### src/rtl/axi_stream_traffic_sink.sv
// axi_stream_traffic_sink
// Stream consumer with a programmable on/off ready pattern. It accumulates
// the beat count, a modular checksum, the last accepted word and the min/max
// inter-beat gap, and raises done after target_beats accepted beats.
//
// state | meaning
// IDLE  | not accepting; stats held; waits for enable
// RUN   | ready pattern active; beats accepted and counted
// DONE  | target reached; not accepting until enable drops or clear
module axi_stream_traffic_sink #(
  parameter int DATA_WIDTH  = 40,
  parameter int COUNT_WIDTH = 32,
  parameter int GAP_WIDTH   = 16
) (
  input  logic                   clock,
  input  logic                   reset,
  input  logic                   enable,
  input  logic                   clear,
  input  logic [COUNT_WIDTH-1:0] target_beats,
  input  logic [7:0]             ready_on,
  input  logic [7:0]             ready_off,
  input  logic [DATA_WIDTH-1:0]  in_data,
  input  logic                   in_valid,
  output logic                   in_ready,
  output logic [COUNT_WIDTH-1:0] beat_count,
  output logic [DATA_WIDTH-1:0]  checksum,
  output logic [DATA_WIDTH-1:0]  last_data,
  output logic [GAP_WIDTH-1:0]   min_gap,
  output logic [GAP_WIDTH-1:0]   max_gap,
  output logic                   done
);

  typedef enum logic [1:0] {
    IDLE = 2'd0,
    RUN  = 2'd1,
    DONE = 2'd2
  } state_t;

  localparam logic [COUNT_WIDTH-1:0] COUNT_ONE = {{(COUNT_WIDTH-1){1'b0}}, 1'b1};
  localparam logic [GAP_WIDTH-1:0]   GAP_ONE   = {{(GAP_WIDTH-1){1'b0}}, 1'b1};
  localparam logic [GAP_WIDTH-1:0]   GAP_MAX   = {GAP_WIDTH{1'b1}};

  state_t                 state;
  state_t                 state_next;
  logic [7:0]             pat_cnt;
  logic [7:0]             on_len;
  logic [GAP_WIDTH-1:0]   gap_cnt;
  logic                   first_beat;
  logic                   accept;
  logic                   hit_target;

  // A beat counts only while running and not being aborted or cleared, so the
  // registered ready left over from the last RUN cycle never sneaks one in.
  assign accept     = in_valid && in_ready && (state == RUN) && enable && !clear;
  assign hit_target = (target_beats != '0) && ((beat_count + COUNT_ONE) == target_beats);
  assign on_len     = (ready_on == 8'd0) ? 8'd1 : ready_on;
  assign done       = (state == DONE);

  // State register.
  always_ff @(posedge clock) begin
    if (!reset) state <= IDLE;
    else        state <= state_next;
  end

  // Next-state logic; clear overrides everything.
  always_comb begin
    state_next = state;
    if (clear) begin
      state_next = IDLE;
    end else begin
      case (state)
        IDLE:    if (enable) state_next = RUN;
        RUN: begin
          if (!enable)                   state_next = IDLE;
          else if (accept && hit_target) state_next = DONE;
        end
        DONE:    if (!enable) state_next = IDLE;
        default: state_next = IDLE;
      endcase
    end
  end

  // Ready pattern: pat_cnt is a down-counter of remaining cycles in the current
  // phase; phase lengths are sampled only when a phase ends.
  always_ff @(posedge clock) begin
    if (!reset) begin
      in_ready <= 1'b0;
      pat_cnt  <= 8'd0;
    end else if (state_next != RUN) begin
      in_ready <= 1'b0;
    end else if (state != RUN) begin
      in_ready <= 1'b1;
      pat_cnt  <= on_len - 8'd1;
    end else if (ready_off == 8'd0) begin
      in_ready <= 1'b1;
      pat_cnt  <= on_len - 8'd1;
    end else if (pat_cnt == 8'd0) begin
      in_ready <= !in_ready;
      pat_cnt  <= in_ready ? (ready_off - 8'd1) : (on_len - 8'd1);
    end else begin
      pat_cnt  <= pat_cnt - 8'd1;
    end
  end

  // Statistics and gap measurement; gaps count RUN cycles only.
  always_ff @(posedge clock) begin
    if (!reset || clear) begin
      beat_count <= '0;
      checksum   <= '0;
      last_data  <= '0;
      min_gap    <= GAP_MAX;
      max_gap    <= '0;
      gap_cnt    <= '0;
      first_beat <= 1'b1;
    end else begin
      if (state == RUN && gap_cnt != GAP_MAX) gap_cnt <= gap_cnt + GAP_ONE;
      if (accept) begin
        beat_count <= beat_count + COUNT_ONE;
        checksum   <= checksum + in_data;
        last_data  <= in_data;
        gap_cnt    <= GAP_ONE;
        if (first_beat) begin
          first_beat <= 1'b0;
        end else begin
          if (gap_cnt < min_gap) min_gap <= gap_cnt;
          if (gap_cnt > max_gap) max_gap <= gap_cnt;
        end
      end
    end
  end

endmodule

### config.mk
export PLATFORM = ihp-sg13g2
export DESIGN_NAME = axi_stream_traffic_sink
export DESIGN_NICKNAME = d
export VERILOG_FILES = /design/src/rtl/axi_stream_traffic_sink.sv
export SDC_FILE = /design/constraint.sdc
export NUM_CORES = 1
export LEC_CHECK = 0
export BUFFER_PORTS_ARGS = -buffer_cell sg13g2_buf_2
export CORE_ASPECT_RATIO = 0.8
export CORE_MARGIN = 20
export CORE_UTILIZATION = 59
export CTS_BUF_LIST = sg13g2_buf_2 sg13g2_buf_4 sg13g2_buf_8
export DETAILED_ROUTE_END_ITERATION = 10
export GPL_TIMING_DRIVEN = 0
export HOLD_SLACK_MARGIN = 0.12
export PLACE_DENSITY = 0.84
export SLEW_MARGIN = 20
export SYNTH_ARGS = -nofsm -noshare
export SYNTH_HDL_FRONTEND = slang
export SYNTH_SLANG_ARGS = --single-unit
### constraint.sdc
create_clock -name clock -period 2.8 [get_ports clock]
set_input_delay 0.28 -clock clock [delete_from_list [all_inputs] [get_ports clock]]
set_output_delay 0.28 -clock clock [all_outputs]
set_load 0.01 [all_outputs]
==> results of run 1 <==
-- through the flow --
step	hold WS, ns	power, W	area, um^2	setup WS [ns]
after floorplan	0.292	0.00354	23400	0.380
after global placement	0.288	0.00364	25300	0.112
after detailed placement	0.301	0.00366	25800	-0.136
after CTS	0.158	0.00571	27100	0.0258
after global routing	0.152	0.00588	27100	-0.0247
final	0.184	0.00573	27100	0.139
-- cell usage in the layout, fill, tap and decap left out, types with 36 or more instances in the layout --
cell type and instances:
nand2b_1 58, and2_1 46, tiehi 172, a21oi_1 79, nor2_1 141, xnor2_1 97, nand3_1 39, nor4_1 63
a22oi_1 58, buf_2 228, inv_1 111, xor2_1 52, nor3_1 64, dfrbpq_1 172, nand2_1 140, buf_1 204
buf_8 55, nand4_1 36, o21ai_1 133
-- flip-flops by register name, summed over array words and instances, names as in the netlist --
name,count
pat_cnt,8
gap_cnt,16
checksum,40
last_data,40
state,2
max_gap,16
in_ready,1
first_beat,1
min_gap,16
beat_count,32
-- cell families after synthesis --
group           Yosys count  synth area share
buf+inv                 254            0.0812
mux                      20            0.0164
other cells               1          0.000327
simple gates            691             0.279
xor+xnor                149            0.0976
compound gates          320             0.146
flops                   172             0.380
-- layer usage --
layer	vias up	GRT usage	share of wire	wire, um
Metal5	-	0.000886	0.0034	195
Metal4	20	0.00208	0.058	3270
Metal3	603	0.215	0.44	25100
Metal2	5856	0.332	0.50	28100
Metal1	6458	-	-	-
-- path summary, 6_finish.rpt --
kind,start,endpoint,slack [ns],cells after the start
worst min-delay path,in_data[4],last_data[4],0.18,3
worst min register to register,last_data[0],last_data[0],0.30,2
worst max register to register,beat_count[1],pat_cnt[4],0.14,20
worst max-delay path,beat_count[1],pat_cnt[4],0.14,20
-- layout make-up --
class	instances	area, um^2	area share
Buffer	153	1240	0.0459
Clock buffer	49	1160	0.0426
Clock inverter	12	65.3	0.00241
Inverter	99	539	0.0199
Multi-Input combinational cell	1180	12000	0.441
Sequential cell	172	8430	0.311
Tie cell	172	1250	0.0460
Timing Repair Buffer	288	2490	0.0918
-- critical path, cell delays in order, from the launching register on --
cell	delay [ns]
dfrbpq_1	0.20
buf_8	0.09
nand4_1	0.11
buf_4	0.11
nor4_2	0.18
buf_1	0.13
and2_1	0.11
buf_8	0.08
nand2_2	0.08
nor2_2	0.13
and2_1	0.14
buf_8	0.08
xnor2_1	0.08
nand3b_1	0.13
a221oi_1	0.18
and4_2	0.25
nor4_2	0.05
buf_8	0.08
buf_4	0.09
mux2_1	0.14
and2_1	0.09
-- synth_stat cells (10+ instances only) --
library cell,number
dfrbpq_1,172
nor2_1,141
nand2_1,140
buf_1,134
o21ai_1,133
inv_1,99
xnor2_1,97
a21oi_1,79
nor3_1,65
nor4_1,64
a22oi_1,58
nand2b_1,58
xor2_1,52
and2_1,47
nand3_1,39
nand4_1,36
nor2b_1,30
a21o_1,27
a221oi_1,22
mux2_1,20
or2_1,20
buf_2,13
and4_1,12
nand3b_1,11
and3_1,10
-- power groups by stage --
| stage | Clock, W | Combinational [W] | Sequential (W) |
|---|---|---|---|
| 6_report | 0.00208 | 0.000339 | 0.00331 |
| 5_1_grt | 0.00220 | 0.000369 | 0.00330 |
| 4_1_cts | 0.00208 | 0.000326 | 0.00331 |
| 3_5_place_dp | 0 | 0.000324 | 0.00334 |
| 3_3_place_gp | 0 | 0.000303 | 0.00334 |
| 2_1_floorplan | 0 | 0.000206 | 0.00333 |
-- repair_timing --
action / CTS / global route
resized for setup: 3 / 5
gates cloned: 0 / 0
hold buffers: 0 / 0
pin swaps: 1 / 6
setup buffers: 2 / 3
endpoints found under the hold margin: 0 / 0
setup endpoints to repair: 8 / 10
==> metrics.md, run 1 <==
| Metric | Value |
|---|---|
| Status | `finished, violations left` |
| Failing checks | `fanout limit` |
| # DRC | `0` |
| Starting Density | `0.602` |
| Clock slew at reported path FFs | `~0.030 ns` |
| Seq pwr share | `0.577` |
| Post-Syn Instances | `1,607` |
| Crit end category | `flip-flop` |
| Clock tree buffer depth | `3` |
| Final hold vios | `0` |
| Yosys top cell by area | `dfrbpq_1` |
| CP Max Fanout | `8` |
| Largest net degree at the start of global routing | `17` |
| First-pass GRT wire length | `approximately 86 mm` |
| Post-layout minimum cycle time | `~2.7 ns` |
| # rows | `45` |
| Synth top area share | `0.380` |
| Number of max-cap violations | `0` |
| Total negative slack | `0 ns` |
| Max Slew Vio Count | `0` |
| Die Span X | `about 260 um` |
| Critical path class | `flip-flop to flip-flop` |
| Vias in the first global route | `approximately 13,000` |
| RePlAce Congestion | `just under 0.6` |
| Top post-synthesis cells by area | `dfrbpq_1 (38%), xnor2_1 (6.4%), o21ai_1 (5.4%), nor2_1 (4.6%), nand2_1 (4.6%)` |
| Grt ovf | `0` |
| Post-Route WL | `56.7 mm` |
| CTS Root Cell | `buf_8` |
| Clk pwr share | `0.363` |
| Crit path DAT | `between 2 and 3 ns` |
| Synth Register Bits | `172` |
| TritonCTS Buffers | `49` |
| Nets | `approximately 2,200` |
| Die ar. | `~0.055 mm^2` |
| Hold crit path type | `input port to flip-flop` |
| Combinational share of power | `0.059` |
| Iter 0 DRT Violations | `~920` |
| Slew headroom | `0.817` |
| H-tree levels | `5` |
| Hpwl dp | `46.1 mm` |
| DR vias | `approximately 13,000` |
| Max-fanout violation count | `1` |
| Global router's overall resource usage | `0.134` |
| F_max | `around 380 MHz` |
| Worst-margin pin slew | `~0.46 ns` |
| P per Cell Area | `around 210 mW/mm^2` |
| Antenna cells | `0` |
| CTS tree | `built` |
| Req. time, crit path | `between 2 and 3 ns` |
| Drt pass-1 iters | `5` |
| DR WL/cell | `approximately 27 um` |
| Setup Skew | `0.00949 ns` |
| Vias per inst | `about 6.1` |
| Filler instances | `about 1,800` |
| Final core utilization | `0.737` |
| CTS Sinks | `roughly 170` |
| Fraction of layout cells with a size suffix above 1 | `0.141` |
| Maximum VDD drop | `3.79 mV` |
| Synth warn | `1` |
| Die Y | `about 210 um` |
| Cells after DPL | `approximately 2,100` |
| Sequential area share after synthesis | `0.380` |
| Int Power | `roughly 0.0047 W` |
| Main synth FF type | `dfrbpq_1` |
| Antenna viol nets, final | `0` |
| Library cells used by synthesis | `35` |
| Worst skew pair latency | `between 0.3 and 0.4 ns` |
| Final setup viols | `0` |
| Non-filler cells, final | `2,125` |
| Switching share of power | `0.175` |
| CP Launch Type | `flip-flop` |
| Number of well taps | `0` |
| Area grow syn2layout | `22.4%` |
| Initial antenna violation count | `0` |
| Post-Syn Area | `roughly 0.022 mm^2` |
| Tcrit/Tclk final | `0.950` |
| P_leak | `between 700 and 800 nW` |
| Core area | `0.0368 mm^2` |
| Mean Syn Cell Area | `between 10 and 15 um^2` |
| I/O pin count | `about 240` |
| Sw Pwr | `roughly 0.001 W` |
| I/O Buffers | `approximately 210` |
| Unrepaired setup endpoints after global routing | `true` |
(Power assumes the default switching activity.)
==> run 2: changes to the inputs <==
Settings changed: CORE_UTILIZATION 59 to 30, PLACE_DENSITY 0.84 to not set, RECOVER_POWER set to 25.
==> run 2 against run 1 <==
- clock power hardly changed
- utilization is 36 points lower
- critical path depth is 1 lower
- critical endpoint unchanged
- final area hardly changed
- hold slack worse by 0.013 ns
- die area is 78% higher
- worst setup slack better by 0.014 ns
- the flow still finishes with violations (fanout limit)
- wire length is 12% higher
- non-clock buffer count is 12 higher
- global-route usage is 5.0 points lower
==> metrics.md, run 2 (same netlist as run 1, synthesis figures left out) <==
| Metric | Value |
|---|---|
| Filler instances | `4,736 (was 1,766)` |
| Uppermost routed layer | `Metal5 (unchanged)` |
| CTS Root Cell | `buf_8 (unchanged)` |
| Largest registers | `checksum: 40 flops, last_data: 40 flops, beat_count: 32 flops (unchanged)` |
| CTS tree | `built (unchanged)` |
| Hold crit path type | `input port to flip-flop (unchanged)` |
| Initial antenna violation count | `0 (unchanged)` |
| Crit-path most repeated cell | `buf_8 (unchanged)` |
| Fin area | `0.0271 mm^2 (about the same)` |
| Die ar. | `0.0974 mm^2 (was 0.0548 mm^2)` |
| Clock tree buffer depth | `3 (unchanged)` |
| Max Slew Vio Count | `0 (unchanged)` |
| Clock slew at reported path FFs | `0.03 ns (about the same)` |
| RR Endpoint | `pat_cnt[4] (unchanged)` |
| Slew headroom | `0.827 (was 0.817)` |
| Status | `finished, violations left (unchanged)` |
| Iter 0 DRT Violations | `618 (was 922)` |
| Metal2 Routed Length | `30.4 mm (was 28.1 mm)` |
| Maximum VDD drop | `3.81 mV (was 3.79 mV)` |
| RePlAce Congestion | `0.547 (was 0.587)` |
| Crit path DAT | `2.86 ns (was 2.84 ns)` |
| Int Power | `0.00472 W (about the same)` |
| R2R setup slack | `0.15 ns (was 0.14 ns)` |
| Critical path class | `flip-flop to flip-flop (unchanged)` |
| Post-Route WL | `63.5 mm (was 56.7 mm)` |
| Antenna viol nets, final | `0 (unchanged)` |
| Post-layout minimum cycle time | `2.65 ns (was 2.66 ns)` |
| P per Cell Area | `212 mW/mm^2 (was 211 mW/mm^2)` |
| Worst hold stages | `3 (unchanged)` |
| Dpl cell area | `0.0258 mm^2 (unchanged)` |
| P_leak | `2920 nW (was 751 nW)` |
| I/O Buffers | `214 (unchanged)` |
| Crit end category | `flip-flop (unchanged)` |
| Number of max-cap violations | `0 (unchanged)` |
| # DRC | `0 (unchanged)` |
| Final hold vios | `0 (unchanged)` |
| CTS Sinks | `172 (unchanged)` |
| Clk pwr share | `0.366 (was 0.363)` |
| Hold path start | `in_data[35] (was in_data[4])` |
| Delay of the slowest critical-path stage | `0.25 ns (about the same)` |
| TritonCTS Buffers | `49 (unchanged)` |
| WL Metal3 | `31.3 mm (was 25.1 mm)` |
| Hpwl dp | `52.6 mm (was 46.1 mm)` |
| Tcrit/Tclk final | `0.945 (was 0.950)` |
| Antenna cells | `0 (unchanged)` |
| Global router's overall resource usage | `0.0839 (was 0.134)` |
| Metal4 WL | `1.77 mm (was 3.27 mm)` |
| Setup Skew | `0.00897 ns (was 0.00949 ns)` |
| Commonest non-fill, non-tap cell in the layout | `buf_1 (was buf_2)` |
| Most frequent cells in the layout | `buf_1 (289), tiehi (172), dfrbpq_1 (170), buf_2 (154), nor2_1 (141) (was buf_2 (228), buf_1 (204), dfrbpq_1 (172), tiehi (172), nor2_1 (141))` |
| Grt ovf | `0 (unchanged)` |
| # rows | `63 (was 45)` |
| Die Y | `283 um (was 213 um)` |
| Switching share of power | `0.179 (was 0.175)` |
| Sw Pwr | `0.00103 W (was 0.00100 W)` |
| CP Max Fanout | `8 (unchanged)` |
| Die Span X | `344 um (was 257 um)` |
| Worst Reg-to-Reg Cells | `19 (was 20)` |
| Core area | `0.0722 mm^2 (was 0.0368 mm^2)` |
| Starting Density | `0.307 (was 0.602)` |
| Drt pass-1 iters | `5 (unchanged)` |
| CP Launch Type | `flip-flop (unchanged)` |
| Max-fanout violation count | `1 (unchanged)` |
| F_max | `378 MHz (was 376 MHz)` |
| Final setup viols | `0 (unchanged)` |
| Vias per inst | `5.85 (was 6.09)` |
| Crit path cell chain | `buf_8 -> nand4_1 -> buf_4 -> nor4_2 -> and3_2 -> buf_8 -> and2_1 -> buf_8 -> and2_2 -> mux2_1 -> nor2_1 -> nand4_1 -> nor4_2 -> and4_2 -> nor4_2 -> buf_8 -> buf_4 -> mux2_1 -> and2_1 (was buf_8 -> nand4_1 -> buf_4 -> nor4_2 -> buf_1 -> and2_1 -> buf_8 -> nand2_2 -> nor2_2 -> and2_1 -> buf_8 -> xnor2_1 -> nand3b_1 -> a221oi_1 -> and4_2 -> nor4_2 -> buf_8 -> buf_4 -> mux2_1 -> and2_1)` |
| DR vias | `12,500 (was 12,900)` |
| Fraction of layout cells with a size suffix above 1 | `0.107 (was 0.141)` |
| Worst r2r src | `beat_count[1] (unchanged)` |
| Combinational share of power | `0.059 (about the same)` |
| Worst-margin pin slew | `0.433 ns (was 0.458 ns)` |
| Seq pwr share | `0.574 (was 0.577)` |
| Largest net degree at the start of global routing | `17 (unchanged)` |
| Nets | `2,220 (was 2,208)` |
| Area grow syn2layout | `22.3% (was 22.4%)` |
| Worst skew pair latency | `0.33 ns (was 0.31 ns)` |
| Failing checks | `fanout limit (unchanged)` |
| DR WL/cell | `29.7 um (was 26.7 um)` |
| Total negative slack | `0 ns (unchanged)` |
| I/O pin count | `239 (unchanged)` |
| Hold EP | `last_data[35] (was last_data[4])` |
| H-tree levels | `5 (unchanged)` |
| Vias in the first global route | `12,500 (about the same)` |
| First-pass GRT wire length | `92.7 mm (was 85.8 mm)` |
| Crit-path slowest cell | `and4_2 (unchanged)` |
| Req. time, crit path | `3.01 ns (was 2.98 ns)` |
| Fin Hold WS | `0.171 ns (was 0.184 ns)` |
| Number of well taps | `0 (unchanged)` |
run 2: cell types whose count changed in the layout (fill, tap and decap cells not counted), sizes merged:
cell and change:
buf +12
run 2: critical path: cells and delay by family (launching register included):
family	cells	cell delay (ns)
flops	1	0.21
buf+inv	6	0.56
mux	2	0.32
simple gates	11	1.44
run 2: worst max-delay path by stage:
stage / from / to
finish: beat_count[1] / pat_cnt[4]
global route: beat_count[1] / pat_cnt[4]
CTS: beat_count[1] / pat_cnt[4]
detailed placement: beat_count[1] / pat_cnt[4]
global placement: beat_count[1] / pat_cnt[5]
floorplan: beat_count[1] / pat_cnt[1]
run 2: power by group through the flow:
stage	logic [W]	registers, W	clock network [W]
floorplan	0.000206	0.00333	0
global placement	0.000315	0.00334	0
detailed placement	0.000335	0.00334	0
CTS	0.000336	0.00331	0.00214
global route	0.000380	0.00330	0.00227
finish	0.000342	0.00331	0.00211
run 2: what timing repair did:
item,in CTS,in global routing
endpoints found under the setup margin,13,16
hold buffers,0,0
gates resized for setup,4,10
setup buffers,5,11
pin swaps,3,8
run 2: layer usage:
metal / vias to the layer above / GRT usage
Metal5: - / 0.000599
Metal4: 15 / 0.000736
Metal3: 348 / 0.153
Metal2: 5644 / 0.184
Metal1: 6494 / -
run 2: area by class of cell:
type | count | area, um^2 | area share
plain buffers | 154 | 1260 | 0.0466
clock buffers | 49 | 1160 | 0.0426
clock inverters | 12 | 65.3 | 0.00241
inverters | 99 | 539 | 0.0199
multi-input cells | 1180 | 12000 | 0.441
flip-flops and latches | 172 | 8430 | 0.311
tie cells | 172 | 1250 | 0.0461
repair buffers | 299 | 2440 | 0.0901
run 2: through the flow:
| stage | cells | setup slack, ns | power [W] | util |
|---|---|---|---|---|
| after floorplan | 1778 | 0.380 | 0.00354 | - |
| after global placement | 1992 | 0.0161 | 0.00365 | 0.351 |
| after detailed placement | 2061 | -0.251 | 0.00367 | 0.358 |
| after CTS | 2127 | 0.0278 | 0.00578 | 0.375 |
| after global routing | 2137 | -0.00168 | 0.00595 | 0.375 |
| final | 2137 | 0.153 | 0.00576 | 0.375 |
==> run 3: changes to the inputs <==
Settings changed: CELL_PAD_IN_SITES_DETAIL_PLACEMENT set to 0, CELL_PAD_IN_SITES_GLOBAL_PLACEMENT set to 1, PLACE_DENSITY_LB_ADDON set to 0.1, RECOVER_POWER 25 to 100.
==> run 3 against run 2 <==
- the run still ends with fanout limit unresolved
- die area unchanged
- utilization decreased by 0.11 points
- final area decreased by 0.29%
- fmax increased by 0.69%
- hold slack got worse by 0.0027 ns
- register-to-register slack improved by 0.02 ns
- clock skew increased by 0.0045 ns
- first-iteration DRC count decreased by 5.3%
- final cell count about the same
- combinational power about the same
- via count decreased by 2.1%
==> metrics.md, run 3 (same netlist as run 1, synthesis figures left out) <==
| Metric | Value |
|---|---|
| Vias in the first global route | `12,500 (about the same)` |
| Drt pass-1 iters | `4 (was 5)` |
| Worst Reg-to-Reg Cells | `21 (was 19)` |
| Number of max-cap violations | `0 (unchanged)` |
| Failing checks | `fanout limit (unchanged)` |
| Clock tree buffer depth | `3 (unchanged)` |
| Area grow syn2layout | `21.9% (was 22.3%)` |
| Max Slew Vio Count | `0 (unchanged)` |
| Worst hold stages | `3 (unchanged)` |
| Die ar. | `0.0974 mm^2 (unchanged)` |
| Crit path cell chain | `buf_8 -> nand4_1 -> buf_4 -> nor4_2 -> buf_1 -> buf_2 -> and2_1 -> buf_8 -> nand2_2 -> nor2_2 -> and2_1 -> buf_8 -> xnor2_1 -> nand3b_1 -> a221oi_1 -> and4_2 -> nor4_2 -> buf_8 -> buf_4 -> mux2_1 -> and2_1 (was buf_8 -> nand4_1 -> buf_4 -> nor4_2 -> and3_2 -> buf_8 -> and2_1 -> buf_8 -> and2_2 -> mux2_1 -> nor2_1 -> nand4_1 -> nor4_2 -> and4_2 -> nor4_2 -> buf_8 -> buf_4 -> mux2_1 -> and2_1)` |
| Hold crit path type | `input port to flip-flop (unchanged)` |
| F_max | `380 MHz (was 378 MHz)` |
| First-pass GRT wire length | `93.6 mm (was 92.7 mm)` |
| Final hold vios | `0 (unchanged)` |
| Delay of the slowest critical-path stage | `0.25 ns (about the same)` |
| # DRC | `0 (unchanged)` |
| CP Launch Type | `flip-flop (unchanged)` |
| Largest net degree at the start of global routing | `17 (unchanged)` |
| P per Cell Area | `213 mW/mm^2 (was 212 mW/mm^2)` |
| Crit path DAT | `2.84 ns (was 2.86 ns)` |
| Maximum VDD drop | `2.86 mV (was 3.81 mV)` |
| TritonCTS Buffers | `49 (unchanged)` |
| Pre-CTS setup slack | `-0.245 ns (was -0.251 ns)` |
| Worst skew pair latency | `0.34 ns (was 0.33 ns)` |
| Commonest non-fill, non-tap cell in the layout | `buf_1 (unchanged)` |
| Setup Skew | `0.0135 ns (was 0.00897 ns)` |
| I/O pin count | `239 (unchanged)` |
| Fraction of layout cells with a size suffix above 1 | `0.0758 (was 0.107)` |
| Clock slew at reported path FFs | `0.03 ns (about the same)` |
| Slew headroom | `0.829 (was 0.827)` |
| Status | `finished, violations left (unchanged)` |
| Global router's overall resource usage | `0.0848 (was 0.0839)` |
| DR WL/cell | `29.9 um (was 29.7 um)` |
| Non-filler cells, final | `2,136 (was 2,137)` |
| I/O Buffers | `214 (unchanged)` |
| # rows | `63 (unchanged)` |
| Vias per inst | `5.73 (was 5.85)` |
| CTS Sinks | `172 (unchanged)` |
| Iter 0 DRT Violations | `585 (was 618)` |
| H-tree levels | `5 (unchanged)` |
| Crit end category | `flip-flop (unchanged)` |
| Antenna viol nets, final | `0 (unchanged)` |
| Starting Density | `0.307 (unchanged)` |
| Setup ws final | `0.171 ns (was 0.153 ns)` |
| Req. time, crit path | `3.01 ns (about the same)` |
| Antenna cells | `0 (unchanged)` |
| Hpwl dp | `52.3 mm (was 52.6 mm)` |
| Most frequent cells in the layout | `buf_1 (357), tiehi (172), dfrbpq_1 (168), nor2_1 (140), nand2_1 (139) (was buf_1 (289), tiehi (172), dfrbpq_1 (170), buf_2 (154), nor2_1 (141))` |
| Crit-path most repeated cell | `buf_8 (unchanged)` |
| Critical path class | `flip-flop to flip-flop (unchanged)` |
| Post-Route WL | `64.0 mm (was 63.5 mm)` |
| Max-fanout violation count | `1 (unchanged)` |
| Number of well taps | `0 (unchanged)` |
| Die Span X | `344 um (unchanged)` |
| Unrepaired setup endpoints after global routing | `false` |
| Post-layout minimum cycle time | `2.63 ns (was 2.65 ns)` |
| Nets | `2,219 (was 2,220)` |
| Tcrit/Tclk final | `0.939 (was 0.945)` |
| Final setup viols | `0 (unchanged)` |
| Initial antenna violation count | `0 (unchanged)` |
| Cells after DPL | `2,061 (unchanged)` |
| CTS tree | `built (unchanged)` |
| Worst-margin pin slew | `0.428 ns (was 0.433 ns)` |
| RePlAce Congestion | `0.512 (was 0.547)` |
| Die Y | `283 um (unchanged)` |
| CTS Root Cell | `buf_8 (unchanged)` |
| Largest registers | `checksum: 40 flops, last_data: 40 flops, beat_count: 32 flops (unchanged)` |
| Core area | `0.0722 mm^2 (unchanged)` |
| DR vias | `12,200 (was 12,500)` |
| Grt ovf | `0 (unchanged)` |
| Crit-path slowest cell | `and4_2 (unchanged)` |
| CP Max Fanout | `8 (unchanged)` |
| P_leak | `2900 nW (was 2920 nW)` |
| Fin Hold WS | `0.168 ns (was 0.171 ns)` |
-- run 3: final timing paths --
kind | startpoint | endpoint | slack (ns)
min reg2reg | last_data[29] | last_data[29] | 0.32
max | beat_count[1] | pat_cnt[4] | 0.17
min | in_data[17] | last_data[17] | 0.17
max reg2reg | beat_count[1] | pat_cnt[4] | 0.17
-- run 3: final cells by class --
type / count / area [um^2]
Multi-Input combinational cell: 1180 / 12000
Inverter: 99 / 539
Clock inverter: 12 / 65.3
Timing Repair Buffer: 299 / 2360
Buffer: 153 / 1250
Clock buffer: 49 / 1160
Fill cell: 4871 / 45200
Sequential cell: 172 / 8430
Tie cell: 172 / 1250
-- run 3: power breakdown --
group | total, W | switching (W) | internal (W)
registers | 0.00331 | 0.00000415 | 0.00330
clock network | 0.00211 | 0.000817 | 0.00130
logic | 0.000344 | 0.000217 | 0.000127
total | 0.00576 | 0.00104 | 0.00472
-- run 3: metal layers --
metal | wire (um) | vias to the layer above | global-route usage
Metal1 | - | 6480 | -
Metal2 | 31700 | 5581 | 0.189
Metal3 | 31300 | 174 | 0.153
Metal4 | 959 | 2 | 0.000562
Metal5 | 4 | - | 0
-- run 3: timing repair --
item                                    CTS  global route
pin swaps                                 3            10
endpoints found under the hold margin     0             3
hold buffers                              0             3
gates resized for setup                   4            18
endpoints found under the setup margin    9            23
setup buffers                             2            11
-- run 3: worst max-delay path, delay by kind of cell, from the launching register on --
kind | cells | cell delay [ns]
AOI/OAI and AO/OA | 1 | 0.18
xor gates and xnor gates | 1 | 0.08
buffers and inverters | 8 | 0.74
DFF | 1 | 0.19
muxes | 1 | 0.14
and+or+nand+nor | 10 | 1.18
-- run 3: through the flow --
step	setup TNS (ns)	area, um^2	power, W	utilization
2_1_floorplan	0	23400	0.00354	-
3_3_place_gp	-0.0710	25300	0.00366	0.351
3_5_place_dp	-2.44	25800	0.00368	0.358
4_1_cts	0	27100	0.00582	0.375
5_1_grt	0	27000	0.00598	0.374
6_report	0	27000	0.00576	0.374
